This design was run with a modified .lib file in place of the original IHP SG13G2 PDK's. Gate delays, capacitances and power were changed (see the excerpt below), so these are not the results of the original IHP SG13G2. The PDK's .lef, .gds and wire RC files are unchanged.

--- src/rtl/cpu_ctrl_pkg.sv ---
// Shared constants and types for the hardwired control unit and ALU_System benches.
package cpu_ctrl_pkg;

  typedef enum logic [2:0] {
    ST_INIT    = 3'd0,
    ST_FETCH_L = 3'd1,
    ST_FETCH_H = 3'd2,
    ST_EXEC1   = 3'd3,
    ST_EXEC2   = 3'd4,
    ST_HALT    = 3'd5
  } state_e;

  // Opcodes, IR[15:12]
  localparam logic [3:0] OP_LDI = 4'h0;
  localparam logic [3:0] OP_LDM = 4'h1;
  localparam logic [3:0] OP_ST  = 4'h2;
  localparam logic [3:0] OP_MOV = 4'h3;
  localparam logic [3:0] OP_ADD = 4'h4;
  localparam logic [3:0] OP_SUB = 4'h5;
  localparam logic [3:0] OP_AND = 4'h6;
  localparam logic [3:0] OP_OR  = 4'h7;
  localparam logic [3:0] OP_XOR = 4'h8;
  localparam logic [3:0] OP_NOT = 4'h9;
  localparam logic [3:0] OP_LSL = 4'hA;
  localparam logic [3:0] OP_LSR = 4'hB;
  localparam logic [3:0] OP_INC = 4'hC;
  localparam logic [3:0] OP_DEC = 4'hD;
  localparam logic [3:0] OP_BNE = 4'hE;
  localparam logic [3:0] OP_HLT = 4'hF;

  // ALU_FunSel codes
  localparam logic [3:0] ALU_PASS_A = 4'b0000;
  localparam logic [3:0] ALU_PASS_B = 4'b0001;
  localparam logic [3:0] ALU_NOT    = 4'b0010;
  localparam logic [3:0] ALU_ADD    = 4'b0100;
  localparam logic [3:0] ALU_SUB    = 4'b0101;
  localparam logic [3:0] ALU_AND    = 4'b0111;
  localparam logic [3:0] ALU_OR     = 4'b1000;
  localparam logic [3:0] ALU_XOR    = 4'b1010;
  localparam logic [3:0] ALU_LSL    = 4'b1011;
  localparam logic [3:0] ALU_LSR    = 4'b1100;

  // Register function selects
  localparam logic [1:0] FUN_CLR  = 2'd0;
  localparam logic [1:0] FUN_LOAD = 2'd1;
  localparam logic [1:0] FUN_DEC  = 2'd2;
  localparam logic [1:0] FUN_INC  = 2'd3;

  // MuxA/MuxB sources
  localparam logic [1:0] MUX_ALU = 2'd0;
  localparam logic [1:0] MUX_MEM = 2'd1;
  localparam logic [1:0] MUX_IMM = 2'd2;
  localparam logic [1:0] MUX_ARF = 2'd3;

  // ARF output selects
  localparam logic [1:0] ARF_AR = 2'd0;
  localparam logic [1:0] ARF_SP = 2'd1;
  localparam logic [1:0] ARF_PC = 2'd3;

  // ARF active-low enables: bit0 PC, bit1 AR, bit2 SP
  localparam logic [3:0] ARF_EN_NONE = 4'hF;
  localparam logic [3:0] ARF_EN_PC   = 4'b1110;
  localparam logic [3:0] ARF_EN_AR   = 4'b1101;
  localparam logic [3:0] ARF_EN_ALL  = 4'b1000;

  typedef struct packed {
    logic [2:0] rf_o1sel;
    logic [2:0] rf_o2sel;
    logic [1:0] rf_funsel;
    logic [1:0] arf_funsel;
    logic [1:0] ir_funsel;
    logic [3:0] rf_regsel;
    logic [3:0] rf_tsel;
    logic [3:0] arf_regsel;
    logic [3:0] alu_funsel;
    logic [1:0] arf_outasel;
    logic [1:0] arf_outbsel;
    logic       ir_lh;
    logic       ir_enable;
    logic       mem_wr;
    logic       mem_cs;
    logic [1:0] mux_sel_a;
    logic [1:0] mux_sel_b;
    logic       mux_csel;
  } ctrl_t;

  localparam ctrl_t CW_IDLE = '{
    rf_o1sel:    3'd0,
    rf_o2sel:    3'd0,
    rf_funsel:   2'd0,
    arf_funsel:  2'd0,
    ir_funsel:   2'd0,
    rf_regsel:   4'hF,
    rf_tsel:     4'hF,
    arf_regsel:  4'hF,
    alu_funsel:  4'd0,
    arf_outasel: 2'd0,
    arf_outbsel: 2'd0,
    ir_lh:       1'b0,
    ir_enable:   1'b0,
    mem_wr:      1'b0,
    mem_cs:      1'b1,
    mux_sel_a:   2'd0,
    mux_sel_b:   2'd0,
    mux_csel:    1'b0
  };

  // RegFile output select for a 2-bit register field: 4..7 = R1..R4
  function automatic logic [2:0] rf_sel(input logic [1:0] idx);
    return {1'b1, idx};
  endfunction

  // Active-low RegFile enable for a single register field
  function automatic logic [3:0] rf_en(input logic [1:0] idx);
    return ~(4'b0001 << idx);
  endfunction

  // ALU operation for the register-to-register opcodes
  function automatic logic [3:0] alu_op_for(input logic [3:0] op);
    case (op)
      OP_ADD:  return ALU_ADD;
      OP_SUB:  return ALU_SUB;
      OP_AND:  return ALU_AND;
      OP_OR:   return ALU_OR;
      OP_XOR:  return ALU_XOR;
      OP_NOT:  return ALU_NOT;
      OP_LSL:  return ALU_LSL;
      OP_LSR:  return ALU_LSR;
      default: return ALU_PASS_A;
    endcase
  endfunction

endpackage

--- src/rtl/ctrl_decoder.sv ---
// Combinational control-word decode from (state, instruction, Z flag).
module ctrl_decoder
  import cpu_ctrl_pkg::*;
(
  input  state_e      state,
  input  logic [15:0] ir,
  input  logic        flag_z,
  output ctrl_t       cw
);

  logic [3:0] op;
  logic [1:0] rd;
  logic [1:0] rs;
  logic       unused_ir;

  assign op = ir[15:12];
  assign rd = ir[9:8];
  assign rs = ir[1:0];
  // Immediate/address bits flow through the datapath, not the decoder
  assign unused_ir = ^{ir[11:10], ir[7:2]};

  // Control word: start from idle, then overlay what the state/opcode needs
  always_comb begin
    cw = CW_IDLE;
    case (state)
      ST_INIT: begin
        cw.arf_funsel = FUN_CLR;
        cw.arf_regsel = ARF_EN_ALL;
        cw.rf_funsel  = FUN_CLR;
        cw.rf_regsel  = 4'h0;
      end
      ST_FETCH_L, ST_FETCH_H: begin
        cw.arf_outbsel = ARF_PC;
        cw.mem_cs      = 1'b0;
        cw.ir_enable   = 1'b1;
        cw.ir_funsel   = FUN_LOAD;
        cw.ir_lh       = (state == ST_FETCH_H);
        cw.arf_funsel  = FUN_INC;
        cw.arf_regsel  = ARF_EN_PC;
      end
      ST_EXEC1: begin
        case (op)
          OP_LDI: begin
            cw.mux_sel_a = MUX_IMM;
            cw.rf_funsel = FUN_LOAD;
            cw.rf_regsel = rf_en(rd);
          end
          OP_LDM, OP_ST: begin
            cw.mux_sel_b  = MUX_IMM;
            cw.arf_funsel = FUN_LOAD;
            cw.arf_regsel = ARF_EN_AR;
          end
          OP_MOV: begin
            cw.alu_funsel = ALU_PASS_B;
            cw.rf_o2sel   = rf_sel(rs);
            cw.mux_sel_a  = MUX_ALU;
            cw.rf_funsel  = FUN_LOAD;
            cw.rf_regsel  = rf_en(rd);
          end
          OP_ADD, OP_SUB, OP_AND, OP_OR, OP_XOR,
          OP_NOT, OP_LSL, OP_LSR: begin
            cw.rf_o1sel   = rf_sel(rd);
            cw.rf_o2sel   = rf_sel(rs);
            cw.mux_csel   = 1'b1;
            cw.mux_sel_a  = MUX_ALU;
            cw.rf_funsel  = FUN_LOAD;
            cw.rf_regsel  = rf_en(rd);
            cw.alu_funsel = alu_op_for(op);
          end
          OP_INC, OP_DEC: begin
            cw.rf_funsel = (op == OP_INC) ? FUN_INC : FUN_DEC;
            cw.rf_regsel = rf_en(rd);
          end
          OP_BNE: begin
            // Taken branch reloads PC, replacing the fetch increments
            if (!flag_z) begin
              cw.mux_sel_b  = MUX_IMM;
              cw.arf_funsel = FUN_LOAD;
              cw.arf_regsel = ARF_EN_PC;
            end
          end
          default: ;
        endcase
      end
      ST_EXEC2: begin
        case (op)
          OP_LDM: begin
            cw.arf_outbsel = ARF_AR;
            cw.mem_cs      = 1'b0;
            cw.mux_sel_a   = MUX_MEM;
            cw.rf_funsel   = FUN_LOAD;
            cw.rf_regsel   = rf_en(rd);
          end
          OP_ST: begin
            cw.rf_o1sel    = rf_sel(rd);
            cw.mux_csel    = 1'b1;
            cw.alu_funsel  = ALU_PASS_A;
            cw.arf_outbsel = ARF_AR;
            cw.mem_cs      = 1'b0;
            cw.mem_wr      = 1'b1;
          end
          default: ;
        endcase
      end
      default: ;
    endcase
  end

endmodule

--- src/rtl/control_unit.sv ---
// Hardwired fetch/decode/execute sequencer driving ALU_System controls.
module control_unit
  import cpu_ctrl_pkg::*;
(
  input  logic        Clock,
  input  logic        Reset,
  input  logic [15:0] IROut,
  input  logic        ALUFlagZ,
  output logic [2:0]  RF_O1Sel,
  output logic [2:0]  RF_O2Sel,
  output logic [1:0]  RF_FunSel,
  output logic [1:0]  ARF_FunSel,
  output logic [1:0]  IR_Funsel,
  output logic [3:0]  RF_RegSel,
  output logic [3:0]  RF_TSel,
  output logic [3:0]  ARF_RegSel,
  output logic [3:0]  ALU_FunSel,
  output logic [1:0]  ARF_OutASel,
  output logic [1:0]  ARF_OutBSel,
  output logic        IR_LH,
  output logic        IR_Enable,
  output logic        Mem_WR,
  output logic        Mem_CS,
  output logic [1:0]  MuxSelA,
  output logic [1:0]  MuxSelB,
  output logic        MuxCSel,
  output logic        Halted,
  output logic [2:0]  State
);

  state_e     state_q, state_d;
  ctrl_t      cw;
  logic [3:0] opcode;
  logic       unused_ir;

  assign opcode    = IROut[15:12];
  assign unused_ir = ^IROut[11:0];

  // State register; reset lands in INIT so the datapath gets cleared first
  always_ff @(posedge Clock or negedge Reset) begin
    if (!Reset) state_q <= ST_INIT;
    else        state_q <= state_d;
  end

  // Next-state: fetch two bytes, execute, and loop; LDM/ST take an extra cycle
  always_comb begin
    state_d = ST_INIT;
    case (state_q)
      ST_INIT:    state_d = ST_FETCH_L;
      ST_FETCH_L: state_d = ST_FETCH_H;
      ST_FETCH_H: state_d = ST_EXEC1;
      ST_EXEC1: begin
        case (opcode)
          OP_LDM, OP_ST: state_d = ST_EXEC2;
          OP_HLT:        state_d = ST_HALT;
          default:       state_d = ST_FETCH_L;
        endcase
      end
      ST_EXEC2:   state_d = ST_FETCH_L;
      ST_HALT:    state_d = ST_HALT;
      default:    state_d = ST_INIT;
    endcase
  end

  ctrl_decoder u_dec (
    .state  (state_q),
    .ir     (IROut),
    .flag_z (ALUFlagZ),
    .cw     (cw)
  );

  assign RF_O1Sel    = cw.rf_o1sel;
  assign RF_O2Sel    = cw.rf_o2sel;
  assign RF_FunSel   = cw.rf_funsel;
  assign ARF_FunSel  = cw.arf_funsel;
  assign IR_Funsel   = cw.ir_funsel;
  assign RF_RegSel   = cw.rf_regsel;
  assign RF_TSel     = cw.rf_tsel;
  assign ARF_RegSel  = cw.arf_regsel;
  assign ALU_FunSel  = cw.alu_funsel;
  assign ARF_OutASel = cw.arf_outasel;
  assign ARF_OutBSel = cw.arf_outbsel;
  assign IR_LH       = cw.ir_lh;
  assign IR_Enable   = cw.ir_enable;
  assign Mem_WR      = cw.mem_wr;
  assign Mem_CS      = cw.mem_cs;
  assign MuxSelA     = cw.mux_sel_a;
  assign MuxSelB     = cw.mux_sel_b;
  assign MuxCSel     = cw.mux_csel;
  assign Halted      = (state_q == ST_HALT);
  assign State       = state_q;

endmodule

--- config.mk ---
export PLATFORM = ihp-sg13g2
export DESIGN_NAME = control_unit
export DESIGN_NICKNAME = d
export VERILOG_FILES = /design/src/rtl/cpu_ctrl_pkg.sv /design/src/rtl/ctrl_decoder.sv /design/src/rtl/control_unit.sv
export SDC_FILE = /design/constraint.sdc
export NUM_CORES = 1
export LEC_CHECK = 0
export BUFFER_PORTS_ARGS = -buffer_cell sg13g2_buf_1
export CORE_AREA = 17 17 80 83
export DETAILED_ROUTE_END_ITERATION = 10
export DIE_AREA = 0 0 97 100
export LIB_FILES = /design/modified/sg13g2_stdcell_typ_1p20V_25C.lib
export PLACE_DENSITY = 0.62
export SLEW_MARGIN = 20
export SYNTH_ARGS = -nofsm -noshare
export SYNTH_HDL_FRONTEND = slang
export SYNTH_SLANG_ARGS = --single-unit
--- constraint.sdc ---
create_clock -name Clock -period 1.4 [get_ports Clock]
set_clock_uncertainty 0.2 [all_clocks]
set_input_delay 0.21 -clock Clock [delete_from_list [all_inputs] [get_ports Clock]]
set_output_delay 0.21 -clock Clock [all_outputs]
set_load 0.01 [all_outputs]
--- ihp-sg13g2_excerpts/config.mk ---
# Some lines of ihp-sg13g2/config.mk
# A value set with ?= is a default, which the design's own settings replace.
export DONT_USE_CELLS += \
sg13g2_lgcp_1 \
sg13g2_sighold \
sg13g2_slgcp_1 \
sg13g2_dfrbp_2
export IO_PLACER_V ?= Metal2
export IO_PLACER_H ?= Metal3
export CORE_MARGIN ?= 17.5
export PLACE_DENSITY ?= 0.65
export MIN_ROUTING_LAYER    ?= Metal2
export MAX_ROUTING_LAYER    ?= Metal5
--- ihp-sg13g2_excerpts/tech.lef ---
# Some lines of ihp-sg13g2/lef/sg13g2_tech.lef
LAYER Metal2
  TYPE ROUTING ;
  DIRECTION VERTICAL ;
  PITCH 0.48 ;
  WIDTH 0.20 ;
END Metal2
LAYER Metal3
  TYPE ROUTING ;
  DIRECTION HORIZONTAL ;
  PITCH 0.42 ;
  WIDTH 0.20 ;
END Metal3
LAYER Metal4
  TYPE ROUTING ;
  DIRECTION VERTICAL ;
  PITCH 0.48 ;
  WIDTH 0.20 ;
END Metal4
LAYER Metal5
  TYPE ROUTING ;
  DIRECTION HORIZONTAL ;
  PITCH 0.42 ;
  WIDTH 0.20 ;
END Metal5
# Some lines of ihp-sg13g2/lef/sg13g2_stdcell.lef
SITE CoreSite
  CLASS CORE ;
  SIZE 0.48 BY 3.78 ;
END CoreSite
--- ihp-sg13g2_excerpts/setRC.tcl ---
# Some lines of ihp-sg13g2/setRC.tcl
# kohm/um and pF/um, for estimates until the routed wires are extracted.
set_layer_rc -layer Metal2 -resistance 2.53519E-03 -capacitance 1.69121E-04
set_layer_rc -layer Metal3 -resistance 1.54329E-03 -capacitance 1.82832E-04
set_layer_rc -layer Metal4 -resistance 6.31424E-04 -capacitance 1.66454E-04
set_layer_rc -layer Metal5 -resistance 6.84051E-04 -capacitance 8.57431E-05
set_wire_rc -signal -resistance 2.07259E-03 -capacitance 1.73072E-04
set_wire_rc -clock -resistance 2.48603E-03 -capacitance 1.44812E-04
--- ihp-sg13g2_excerpts/modified/cells.lib ---
/* modified .lib (not the original values) */
/* An excerpt, not the whole library; the values are the modified ones that the flow read. It holds,
   for a selection of cell families, the type with the most total area after synthesis (run 1). It
   also covers part of the worst setup path after layout (run 1). Delay tables are given for some
   arcs of that path, cut to the rows and columns near its slews and loads. Where several tables fit
   an arc's edges, the slowest sets its delay; tables that set no delay on this path are left out.
   Further tables are examples, with their first few index points only. Other cells, attributes and
   tables are omitted. */
/* /design/modified/sg13g2_stdcell_typ_1p20V_25C.lib (modified) */
library (sg13g2_stdcell_typ_1p20V_25C) {
  delay_model : table_lookup;
  capacitive_load_unit (1,pf);
  leakage_power_unit : "1pW";
  time_unit : "1ns";
  voltage_unit : "1V";
  nom_voltage : 1.2;
  power_lut_template (POWER_7x7ds1) {
    variable_1 : input_transition_time;
    variable_2 : total_output_net_capacitance;
  }
  lu_table_template (TIMING_DELAY_7x7ds1) {
    variable_1 : input_net_transition;
    variable_2 : total_output_net_capacitance;
  }
  power_lut_template (passive_POWER_7x1ds1) {
    variable_1 : input_transition_time;
  }
  cell (sg13g2_a21oi_1) {
    area : 9.072;
    cell_leakage_power : 65.2519;
    pin (Y) {
      direction : "output";
      function : "!((A1*A2)+B1)";
    }
    pin (A1) {
      direction : "input";
      capacitance : 0.00250155;
    }
    pin (A2) {
      direction : "input";
      capacitance : 0.00253108;
    }
    pin (B1) {
      direction : "input";
      capacitance : 0.00238898;
    }
  }
  cell (sg13g2_a221oi_1) {
    area : 14.5152;
    pin (Y) {
      direction : "output";
      function : "!((A1*A2)+(B1*B2)+C1)";
      timing () {
        related_pin : "A2";
        timing_sense : negative_unate;
        timing_type : combinational;
        when : "(A1 * B1 * !B2 * !C1)";
        cell_rise (TIMING_DELAY_7x7ds1) {
          index_1 ("0.0186, 0.0966, 0.174");
          index_2 ("0.001, 0.0234");
          values ( \
            "0.0984554, 0.264172", \
            "0.123577, 0.290336", \
            "0.140643, 0.309774" \
          );
        }
      }
    }
    pin (A1) {
      direction : "input";
      capacitance : 0.00246224;
    }
    pin (A2) {
      direction : "input";
      capacitance : 0.00249205;
    }
    pin (B1) {
      direction : "input";
      capacitance : 0.00242736;
    }
    pin (B2) {
      direction : "input";
      capacitance : 0.00250709;
    }
    pin (C1) {
      direction : "input";
      capacitance : 0.0023704;
    }
  }
  cell (sg13g2_and2_1) {
    area : 9.072;
    cell_leakage_power : 92.1987;
    pin (X) {
      direction : "output";
      function : "(A*B)";
      timing () {
        related_pin : "A";
        timing_sense : positive_unate;
        timing_type : combinational;
        cell_rise (TIMING_DELAY_7x7ds1) {
          index_1 ("0.0186, 0.0966");
          index_2 ("0.001, 0.0234, 0.039");
          values ( \
            "0.0503861, 0.102662, 0.135877", \
            "0.0748503, 0.127866, 0.161023" \
          );
        }
      }
    }
    pin (A) {
      direction : "input";
      capacitance : 0.00177979;
    }
    pin (B) {
      direction : "input";
      capacitance : 0.00177528;
    }
  }
  cell (sg13g2_buf_1) {
    area : 7.2576;
    cell_leakage_power : 38.6109;
    pin (X) {
      direction : "output";
      function : "A";
      timing () {
        related_pin : "A";
        timing_sense : positive_unate;
        timing_type : combinational;
        cell_fall (TIMING_DELAY_7x7ds1) {
          index_1 ("0.0186, 0.0966");
          index_2 ("0.001, 0.0234, 0.039");
          values ( \
            "0.0374158, 0.0766026, 0.10137", \
            "0.0606917, 0.100917, 0.12573" \
          );
        }
      }
      internal_power () {
        related_pin : "A";
        rise_power (POWER_7x7ds1) {
          index_1 ("0.0186, 0.0966, 0.174");
          index_2 ("0.001, 0.0234");
          values ( \
            "0.00337151, 0.00361341", \
            "0.0032114, 0.00340967", \
            "0.00323381, 0.00337927" \
          );
        }
      }
    }
    pin (A) {
      direction : "input";
      capacitance : 0.00151647;
    }
  }
  cell (sg13g2_buf_2) {
    area : 9.072;
    pin (X) {
      direction : "output";
      function : "A";
      timing () {
        related_pin : "A";
        timing_sense : positive_unate;
        timing_type : combinational;
        cell_rise (TIMING_DELAY_7x7ds1) {
          index_1 ("0.0186, 0.0966, 0.174");
          index_2 ("0.001, 0.0468");
          values ( \
            "0.0398085, 0.0896034", \
            "0.066391, 0.116953", \
            "0.0835904, 0.135205" \
          );
        }
      }
    }
    pin (A) {
      direction : "input";
      capacitance : 0.0017549;
    }
  }
  cell (sg13g2_dfrbpq_1) {
    area : 48.9888;
    cell_leakage_power : 229.732;
    pin (Q) {
      direction : "output";
      function : "IQ";
      timing () {
        related_pin : "CLK";
        timing_sense : non_unate;
        timing_type : rising_edge;
        cell_rise (TIMING_DELAY_7x7ds1) {
          index_1 ("0.0186, 0.0966");
          index_2 ("0.001, 0.0234");
          values ( \
            "0.161001, 0.228203", \
            "0.199699, 0.267493" \
          );
        }
      }
    }
    pin (CLK) {
      direction : "input";
      capacitance : 0.0026312;
      internal_power () {
        rise_power (passive_POWER_7x1ds1) {
          index_1 ("0.0186, 0.0966");
          values ( \
            "0.00629668, 0.00607648" \
          );
        }
      }
    }
    pin (D) {
      direction : "input";
      capacitance : 0.00134864;
    }
    pin (RESET_B) {
      direction : "input";
      capacitance : 0.00483233;
    }
    ff (IQ,IQN) {
      clear : "RESET_B'";
      clocked_on : "CLK";
      next_state : "D";
    }
  }
  cell (sg13g2_inv_1) {
    area : 5.4432;
    cell_leakage_power : 24.5712;
    pin (Y) {
      direction : "output";
      function : "!(A)";
      timing () {
        related_pin : "A";
        timing_sense : negative_unate;
        timing_type : combinational;
        cell_rise (TIMING_DELAY_7x7ds1) {
          index_1 ("0.0186, 0.0966");
          index_2 ("0.001, 0.0234");
          values ( \
            "0.0189195, 0.0781051", \
            "0.0366467, 0.117189" \
          );
        }
      }
    }
    pin (A) {
      direction : "input";
      capacitance : 0.00209324;
    }
  }
  cell (sg13g2_mux2_1) {
    area : 18.144;
    cell_leakage_power : 157.657;
    pin (X) {
      direction : "output";
      function : "(!S*A0)+(S*A1)";
      timing () {
        related_pin : "A0";
        timing_sense : positive_unate;
        timing_type : combinational;
        cell_rise (TIMING_DELAY_7x7ds1) {
          index_1 ("0.0186, 0.0966, 0.174");
          index_2 ("0.001, 0.0234, 0.039");
          values ( \
            "0.099536, 0.188509, 0.244435", \
            "0.144279, 0.233672, 0.289719", \
            "0.174726, 0.265244, 0.321472" \
          );
        }
      }
    }
    pin (A0) {
      direction : "input";
      capacitance : 0.002002;
    }
    pin (A1) {
      direction : "input";
      capacitance : 0.00207692;
    }
    pin (S) {
      direction : "input";
      capacitance : 0.00363622;
    }
  }
  cell (sg13g2_nand2_1) {
    area : 7.2576;
    cell_leakage_power : 39.8103;
    pin (Y) {
      direction : "output";
      function : "!(A*B)";
      timing () {
        related_pin : "A";
        timing_sense : negative_unate;
        timing_type : combinational;
        cell_rise (TIMING_DELAY_7x7ds1) {
          index_1 ("0.0186, 0.0966");
          index_2 ("0.001, 0.0234");
          values ( \
            "0.0199918, 0.0764371", \
            "0.0384609, 0.113971" \
          );
        }
      }
    }
    pin (A) {
      direction : "input";
      capacitance : 0.00207787;
    }
    pin (B) {
      direction : "input";
      capacitance : 0.00214425;
    }
  }
  cell (sg13g2_nor2_1) {
    area : 7.2576;
    cell_leakage_power : 59.7049;
    pin (Y) {
      direction : "output";
      function : "!(A+B)";
      timing () {
        related_pin : "A";
        timing_sense : negative_unate;
        timing_type : combinational;
        cell_rise (TIMING_DELAY_7x7ds1) {
          index_1 ("0.0186, 0.0966");
          index_2 ("0.001, 0.0234");
          values ( \
            "0.0465622, 0.191938", \
            "0.0728278, 0.226484" \
          );
        }
      }
      internal_power () {
        related_pin : "B";
        rise_power (POWER_7x7ds1) {
          index_1 ("0.0186, 0.0966");
          index_2 ("0.001, 0.0234");
          values ( \
            "0.00124528, 0.00147819", \
            "0.00119877, 0.00133699" \
          );
        }
      }
    }
    pin (A) {
      direction : "input";
      capacitance : 0.00291905;
    }
    pin (B) {
      direction : "input";
      capacitance : 0.0028023;
    }
  }
  cell (sg13g2_o21ai_1) {
    area : 9.072;
    cell_leakage_power : 45.5904;
    pin (Y) {
      direction : "output";
      function : "!((A1+A2)*B1)";
      timing () {
        related_pin : "B1";
        timing_sense : negative_unate;
        timing_type : combinational;
        when : "(!A1 * A2)";
        cell_fall (TIMING_DELAY_7x7ds1) {
          index_1 ("0.0186, 0.0966");
          index_2 ("0.001, 0.0234");
          values ( \
            "0.035723, 0.146743", \
            "0.0600429, 0.192939" \
          );
        }
      }
    }
    pin (A1) {
      direction : "input";
      capacitance : 0.00316926;
    }
    pin (A2) {
      direction : "input";
      capacitance : 0.00314016;
    }
    pin (B1) {
      direction : "input";
      capacitance : 0.00301705;
    }
  }
  cell (sg13g2_or2_1) {
    area : 9.072;
    cell_leakage_power : 85.0223;
    pin (X) {
      direction : "output";
      function : "(A+B)";
      timing () {
        related_pin : "A";
        timing_sense : positive_unate;
        timing_type : combinational;
        cell_fall (TIMING_DELAY_7x7ds1) {
          index_1 ("0.0186, 0.0966");
          index_2 ("0.001, 0.0234");
          values ( \
            "0.11962, 0.203015", \
            "0.157494, 0.24195" \
          );
        }
      }
    }
    pin (A) {
      direction : "input";
      capacitance : 0.00175281;
    }
    pin (B) {
      direction : "input";
      capacitance : 0.00163096;
    }
  }
  cell (sg13g2_tiehi) {
    area : 7.2576;
    cell_leakage_power : 30.1944;
    pin (L_HI) {
      direction : "output";
      function : "1";
    }
  }
  cell (sg13g2_xnor2_1) {
    area : 14.5152;
    cell_leakage_power : 136.337;
    pin (Y) {
      direction : "output";
      function : "!(A^B)";
      timing () {
        related_pin : "A";
        timing_sense : non_unate;
        timing_type : combinational;
        cell_rise (TIMING_DELAY_7x7ds1) {
          index_1 ("0.0186, 0.0966, 0.174");
          index_2 ("0.001, 0.0234");
          values ( \
            "0.0571159, 0.195736", \
            "0.0860347, 0.229512", \
            "0.104, 0.258685" \
          );
        }
      }
    }
    pin (A) {
      direction : "input";
      capacitance : 0.0037666;
    }
    pin (B) {
      direction : "input";
      capacitance : 0.00340917;
    }
  }
}
# results with the modified .lib
### The excerpt's cells in the synthesized netlist (run 1)

Instances and area
* dfrbpq_1: count 3, area 147.0 um^2
* nor2_1: count 16, area 116.1 um^2
* buf_1: count 15, area 108.9 um^2
* o21ai_1: count 9, area 81.6 um^2
* a21oi_1: count 8, area 72.6 um^2
* and2_1: count 5, area 45.4 um^2
* nand2_1: count 5, area 36.3 um^2
* or2_1: count 4, area 36.3 um^2
* inv_1: count 6, area 32.7 um^2
* a221oi_1: count 2, area 29.0 um^2
* mux2_1: count 1, area 18.1 um^2
* xnor2_1: count 1, area 14.5 um^2
* buf_2: count 1, area 9.1 um^2
* tiehi: count 1, area 7.3 um^2
* other types (15): count 35, area 446.2 um^2
* total: count 112, area 1201.0 um^2

### Worst setup path after layout (run 1), arc by arc

With extracted wires. A load is pins plus wire; the timer also models wire resistance, so a delay can differ from the table's value at that load.

* path type: input port to output port
* arrival at the input port: 0.2100 ns

Arc by arc
* buf_1: arc A -> X, edges fall -> fall, wire delay to the input 0.0000 ns, input transition 0.0001 ns, load 0.0077 pF, cell delay 0.0435 ns, arrival at the output 0.2535 ns
* or2_1: arc A -> X, edges fall -> fall, wire delay to the input 0.0000 ns, input transition 0.0229 ns, load 0.0162 pF, cell delay 0.1783 ns, arrival at the output 0.4318 ns
* or2_1: arc A -> X, edges fall -> fall, wire delay to the input 0.0002 ns, input transition 0.0853 ns, load 0.0038 pF, cell delay 0.1626 ns, arrival at the output 0.5946 ns
* a221oi_1: arc A2 -> Y, edges fall -> rise, wire delay to the input 0.0000 ns, input transition 0.0391 ns, load 0.0043 pF, cell delay 0.1296 ns, arrival at the output 0.7242 ns
* buf_2: arc A -> X, edges rise -> rise, wire delay to the input 0.0000 ns, input transition 0.1027 ns, load 0.0181 pF, cell delay 0.0864 ns, arrival at the output 0.8106 ns
* o21ai_1: arc B1 -> Y, edges rise -> fall, wire delay to the input 0.0004 ns, input transition 0.0349 ns, load 0.0034 pF, cell delay 0.0533 ns, arrival at the output 0.8643 ns
* buf_1: arc A -> X, edges fall -> fall, wire delay to the input 0.0000 ns, input transition 0.0677 ns, load 0.0126 pF, cell delay 0.0725 ns, arrival at the output 0.9369 ns

* data arrival time: 0.9371 ns
* data required time: 0.9900 ns
* path slack: 0.0529 ns

# results with the modified .lib
==> impl_metrics.toml, run 1 <==
[outcome]
status = "complete, no violations"

[timing]
slew_viol_final = 0
tns_ns = 0
fin_ws_ns = 0.0529
setup_violations = 0
slew_headroom_pct = 92.8
worst_pin_slew_ns = 0.180
hold_viol = 0
period_needed_ns = 1.35
final.period_utilization_pct = 96.2
grt_setup_unrepaired = "true"
drv_fanout = 0
fmax_mhz = 742

[routing]
drc = 0
antenna_left = 0
vias = 829
wl_per_cell_um = 21.1
wirelength_um = 3420
first_pass_iters = 4
avgViaCountPerCell = 5.12
initialDrtViolationCount = 63

[final_layout]
nFillCells = 286
area.growth.synth_to_final_pct = 22.7
largest_reg_flops = 3
stdcell_area_um2 = 1470
final_cells = 162
drive_above_1_share_pct = 5.56
nets = 182
antenna_cells = 0

[clock_network]
clockBufferDepth = 2
clk_latency_ns = 0.09
clk_pin_slew_ns = 0.02
cts_buffers = 3
cts_tree = "built"
clockRootBuffer = "buf_2"
cts.sinks = 3
cts_max_level = 1

[synthesis]
yosysUniqueCellTypes = 29
yosys_warnings = 1
synthFlopType = "dfrbpq_1"
synth_area_leaders = "dfrbpq_1, nor2_1, buf_1, o21ai_1, a21oi_1"
synth.most_common_cell = "nor2_1"
yosysTopAreaCell = "dfrbpq_1"
syn_area_um2 = 1200
postSynthAreaPerCell_um2 = 10.7
synth_cells = 112
synth_commonest_cells = "nor2_1, buf_1, o21ai_1, a21oi_1, inv_1"
ys_seq_elements = 3
synth_top_area_share_pct = 12.2
synth-seq-area-share_pct = 12.2

[power]
p_seq_share_pct = 12.7
power.net_switching_uw = 497
power_density_nw_per_um2 = 558
pwr-share-clk_pct = 7.7
pwr-share-comb_pct = 79.6
p_leak_nw = 73.3
internal_power_uw = 325
switching_share_pct = 60.4
ir_worst_vdd_uv = 2200

[place]
gp_congestion = 0.509
place_area_um2 = 1410
dp.cells = 156
dp_slack_ns = -0.00375
numPortBuffers = 46
hpwl_um = 2960

[setup_path]
critPathTopFamily = "simple AND/OR/NAND/NOR gates"
critPathLaunchType = "input pin"
crit_arrival_ns = 0.94
crit_required_ns = 0.99
path_cells = "buf_1 -> or2_1 -> or2_1 -> a221oi_1 -> buf_2 -> o21ai_1 -> buf_1"
path_buf_inv = 3
critPathCaptureType = "primary output"
max_stage_delay_ns = 0.18
critPathMaxFanout = 5
critical_path_class = "input pin to primary output"
r2r_slack_ns = 0.40
critPathSlowestCell = "or2_1"

[floorplan]
start_util_pct = 31.8
tap_cells = 0
num_io_pins = 64
num_rows = 16
die_h_um = 100
die_x_um = 97
core_area_um2 = 3770
dieArea_um2 = 9700

[job]
maxCapViolCount = 0

[global_routing]
grt_antenna_before_repair = 0
grt_pass1_wl_um = 5360
grt_max_degree = 9
grt_usage_pct = 5.01
grt_pass1_vias = 845
grt-ovfl-total = 0

[hold_path]
hold_class = "input pin to async pin"
## timing repair
item / in CTS / in global routing
setup buffers: 0 / 2
gates resized for setup: 0 / 2
hold buffers: 0 / 0
setup endpoints to repair: 1 / 5
pin swaps: 1 / 2
hold endpoints to repair: 0 / 0
## final timing paths
check | start | endpoint | cells past startpoint
max | IROut[14] | RF_RegSel[1] | 7
min | Reset | State[1] | 1
max reg2reg | State[0] | State[2] | 4
min reg2reg | State[0] | State[2] | 3
max in group asynchronous | Reset | State[2] | 1
min in group Clock | State[0] | State[2] | 3
## metal layers
layer   routed length (um)  share of wire [%]  GRT usage, %
Metal2                1990                 58          13.3
Metal3                1390                 40          7.60
Metal4                  46                1.3             0
Metal5                   0                  0             0
## cells by family (layout without fill, tap and decap cells)
kind of cell / after synthesis / count (layout) / share of synthesized area [%]
compound gates: 26 / 26 / 22.0
xor+xnor: 1 / 1 / 1.21
buf+inv: 30 / 73 / 26.4
flops: 3 / 3 / 12.2
mux: 1 / 1 / 1.51
other cells: 2 / 9 / 1.21
simple gates: 49 / 49 / 35.4
## cell type report
class                           count  area, um2  area share, %
Clock buffer                        4       41.7           2.83
Inverter                            7       39.9           2.71
Multi-Input combinational cell     77        728           49.4
Sequential cell                     3        147           9.98
Tie cell                            9       65.3           4.43
Timing Repair Buffer               62        452           30.7
## layout by cell type (no fill, tap or decap), drive strengths merged
cell    netlist  final
xnor2         1      1
nor2         16     16
tiehi         1      5
nand2         5      5
tielo         1      4
a22oi         4      4
nor2b         5      5
buf          23     66
inv           7      7
nand3         2      2
or3           1      1
dfrbpq        3      3
a21o          3      3
nand3b        1      1
o21ai         9      9
nor3          2      2
a221oi        2      2
a21oi         8      8
mux2          1      1
nand2b        5      5
and2          5      5
or2           4      4
nor4          3      3
## per-stage QoR
stage / util, % / hold slack [ns] / total power [mW]
after floorplan: - / 0.110 / 0.542
after global placement: 37.4 / 0.179 / 0.744
after detailed placement: 37.4 / 0.184 / 0.755
after CTS: 38.5 / 0.102 / 0.824
after global routing: 39.0 / 0.0999 / 0.935
final: 39.0 / 0.103 / 0.822
## power groups by stage
stage	Combinational (mW)	Sequential (mW)	Clock (mW)
floorplan	0.426	0.116	0
global placement	0.641	0.104	0
CTS	0.655	0.104	0.0646
global route	0.752	0.109	0.0751
finish	0.655	0.104	0.0637
detailed placement	0.651	0.104	0
Note: power is estimated with default switching activity, not from simulation.
==> inputs of run 2 (changes only) <==
--- a/config.mk
+++ b/config.mk
@@ -8,2 +8,3 @@
 export BUFFER_PORTS_ARGS = -buffer_cell sg13g2_buf_1
+export CAP_MARGIN = 0
 export CORE_AREA = 17 17 80 83
@@ -12,3 +13,3 @@
 export LIB_FILES = /design/modified/sg13g2_stdcell_typ_1p20V_25C.lib
-export PLACE_DENSITY = 0.62
+export PLACE_DENSITY = 0.73
 export SLEW_MARGIN = 20
--- a/constraint.sdc
+++ b/constraint.sdc
@@ -4,2 +4,2 @@
 set_output_delay 0.21 -clock Clock [all_outputs]
-set_load 0.01 [all_outputs]
+set_load 0.005 [all_outputs]
# results with the modified .lib
==> run 2 against run 1 <==
  * First-iteration DRC count decreased by 46%
  * Sequential cell count unchanged
  * Wire length decreased by 3.6%
  * Clock power increased by 2%
  * Via count increased by 0.48%
  * Hold slack got worse by 0.0018 ns
  * Cell count increased by 4.3%
  * Combinational power decreased by 13%
  * Largest cell class unchanged
  * Highest routed layer unchanged
==> impl_metrics.toml, run 2 (synthesis results as in run 1) <==
[clock_network]
cts.sinks = 3
clk_pin_slew_ns = 0.02
clockBufferDepth = 2
hold_buffers = 0
cts_buffers = 3
cts_max_level = 1
clk_latency_ns = 0.09
cts_tree = "built"
clockRootBuffer = "buf_2"

[routing]
avgViaCountPerCell = 4.93
metal3RoutedLength_um = 1580
first_pass_iters = 4
drc = 0
antenna_left = 0
vias = 833
wl_metal2_um = 1670
wirelength_um = 3300
initialDrtViolationCount = 34
wl_metal4_um = 49
wl_per_cell_um = 19.5

[final_layout]
area.growth.synth_to_final_pct = 27.0
largest_reg_flops = 3
area.sequential_um2 = 147
multi_input_area_um2 = 729
final_cells = 169
layout_commonest_cell = "buf_1"
mostFrequentLayoutCells = "buf_1, nor2_1, o21ai_1"
antenna_cells = 0
nFillCells = 277
stdcell_area_um2 = 1530
drive_above_1_share_pct = 5.33
nets = 189

[floorplan]
core_area_um2 = 3770
die_x_um = 97
start_util_pct = 31.8
die_h_um = 100
dieArea_um2 = 9700
tap_cells = 0
num_io_pins = 64
num_rows = 16

[global_routing]
grt_pass1_wl_um = 5210
grt_usage_pct = 4.86
grt_pass1_vias = 855
grt_max_degree = 9
grt-ovfl-total = 0
grt_antenna_before_repair = 0

[place]
place_area_um2 = 1450
dp_slack_ns = 0.0575
hpwl_um = 2830
dp.cells = 161
numPortBuffers = 46
gp_congestion = 0.567

[setup_path]
rr_startpoint = "State[1]"
path_cells = "buf_1 -> or2_1 -> buf_1 -> nor4_1 -> a221oi_1 -> nor2b_1 -> buf_1"
critical_path_class = "input pin to primary output"
r2r_cells = 4
critPathSlowestCell = "nor4_1"
crit_arrival_ns = 0.91
critPathCaptureType = "primary output"
cp_common_cell = "buf_1"
r2r_slack_ns = 0.52
critPathLaunchType = "input pin"
crit_required_ns = 0.99
reg2reg_to = "State[0]"
critPathMaxFanout = 4
max_stage_delay_ns = 0.17

[power]
power_density_nw_per_um2 = 487
internal_power_uw = 335
p_seq_share_pct = 14.2
p_leak_nw = 72.1
p_total_uw = 744
switching_share_pct = 55.0
pwr-share-clk_pct = 8.8
power.net_switching_uw = 409
ir_worst_vdd_uv = 2050
pwr-share-comb_pct = 77.1

[outcome]
status = "complete, no violations"

[timing]
slew_viol_final = 0
fin_ws_ns = 0.0834
final.period_utilization_pct = 94.0
period_needed_ns = 1.32
fmax_mhz = 760
hold_viol = 0
tns_ns = 0
grt_setup_unrepaired = "false"
drv_fanout = 0
setup_violations = 0
slew_headroom_pct = 91.1
worst_pin_slew_ns = 0.224

[hold_path]
hold_class = "input pin to async pin"

[job]
maxCapViolCount = 0
run 2: changes by cell type in the layout (fill, tap and decap cells not counted):
cell,previous run,this run
buf_1,61,68
nor2_1,15,14
nor2_2,1,2
or2_1,3,4
or2_2,1,0
run 2: per-layer routing:
layer,share of wire (%),GRT usage (%),vias to the layer above
Metal2,51,12.5,357
Metal5,0,0,-
Metal3,48,7.67,14
Metal4,1.5,0,0
Metal1,-,-,462
run 2: how the worst max path moves through the flow:
stage / start / end / slack, ns / depth (start not counted)
after global placement: IROut[14] / RF_RegSel[2] / 0.05 / 7
after floorplan: IROut[14] / RF_RegSel[0] / 0.14 / 6
after CTS: IROut[14] / RF_RegSel[1] / 0.05 / 7
after detailed placement: IROut[14] / RF_RegSel[1] / 0.06 / 7
after global routing: State[2] / RF_O1Sel[1] / 0.001 / 6
final: IROut[14] / RF_O1Sel[0] / 0.08 / 7
run 2: area by class of cell:
type                    instances  area share (%)
flip-flops and latches          3            9.63
multi-input cells              77            47.8
inverters                       7            2.62
tie cells                       9            4.28
repair buffers                 69            32.9
clock buffers                   4            2.73
run 2: power by group through the flow:
stage          sequential (mW)  clock (mW)  combinational [mW]
2_1_floorplan            0.110           0               0.344
3_3_place_gp             0.105           0               0.573
3_5_place_dp             0.105           0               0.573
4_1_cts                  0.105      0.0656               0.578
5_1_grt                  0.108      0.0685               0.699
6_report                 0.105      0.0651               0.573
run 2: timing repair:
item,CTS,global route
endpoints found under the setup margin,0,6
resized for setup,0,2
setup buffers,0,4
run 2: worst max-delay path, delay by kind of cell:
kind / cells / cell delay [ns]
simple gates: 3 / 0.41
buf+inv: 3 / 0.19
compound gates: 1 / 0.11
run 2: metrics by stage:
step | utilization (%) | hold slack (ns)
after floorplan | - | 0.110
after global placement | 38.3 | 0.181
after detailed placement | 38.3 | 0.178
after CTS | 39.4 | 0.103
after global routing | 40.4 | 0.111
final | 40.4 | 0.101
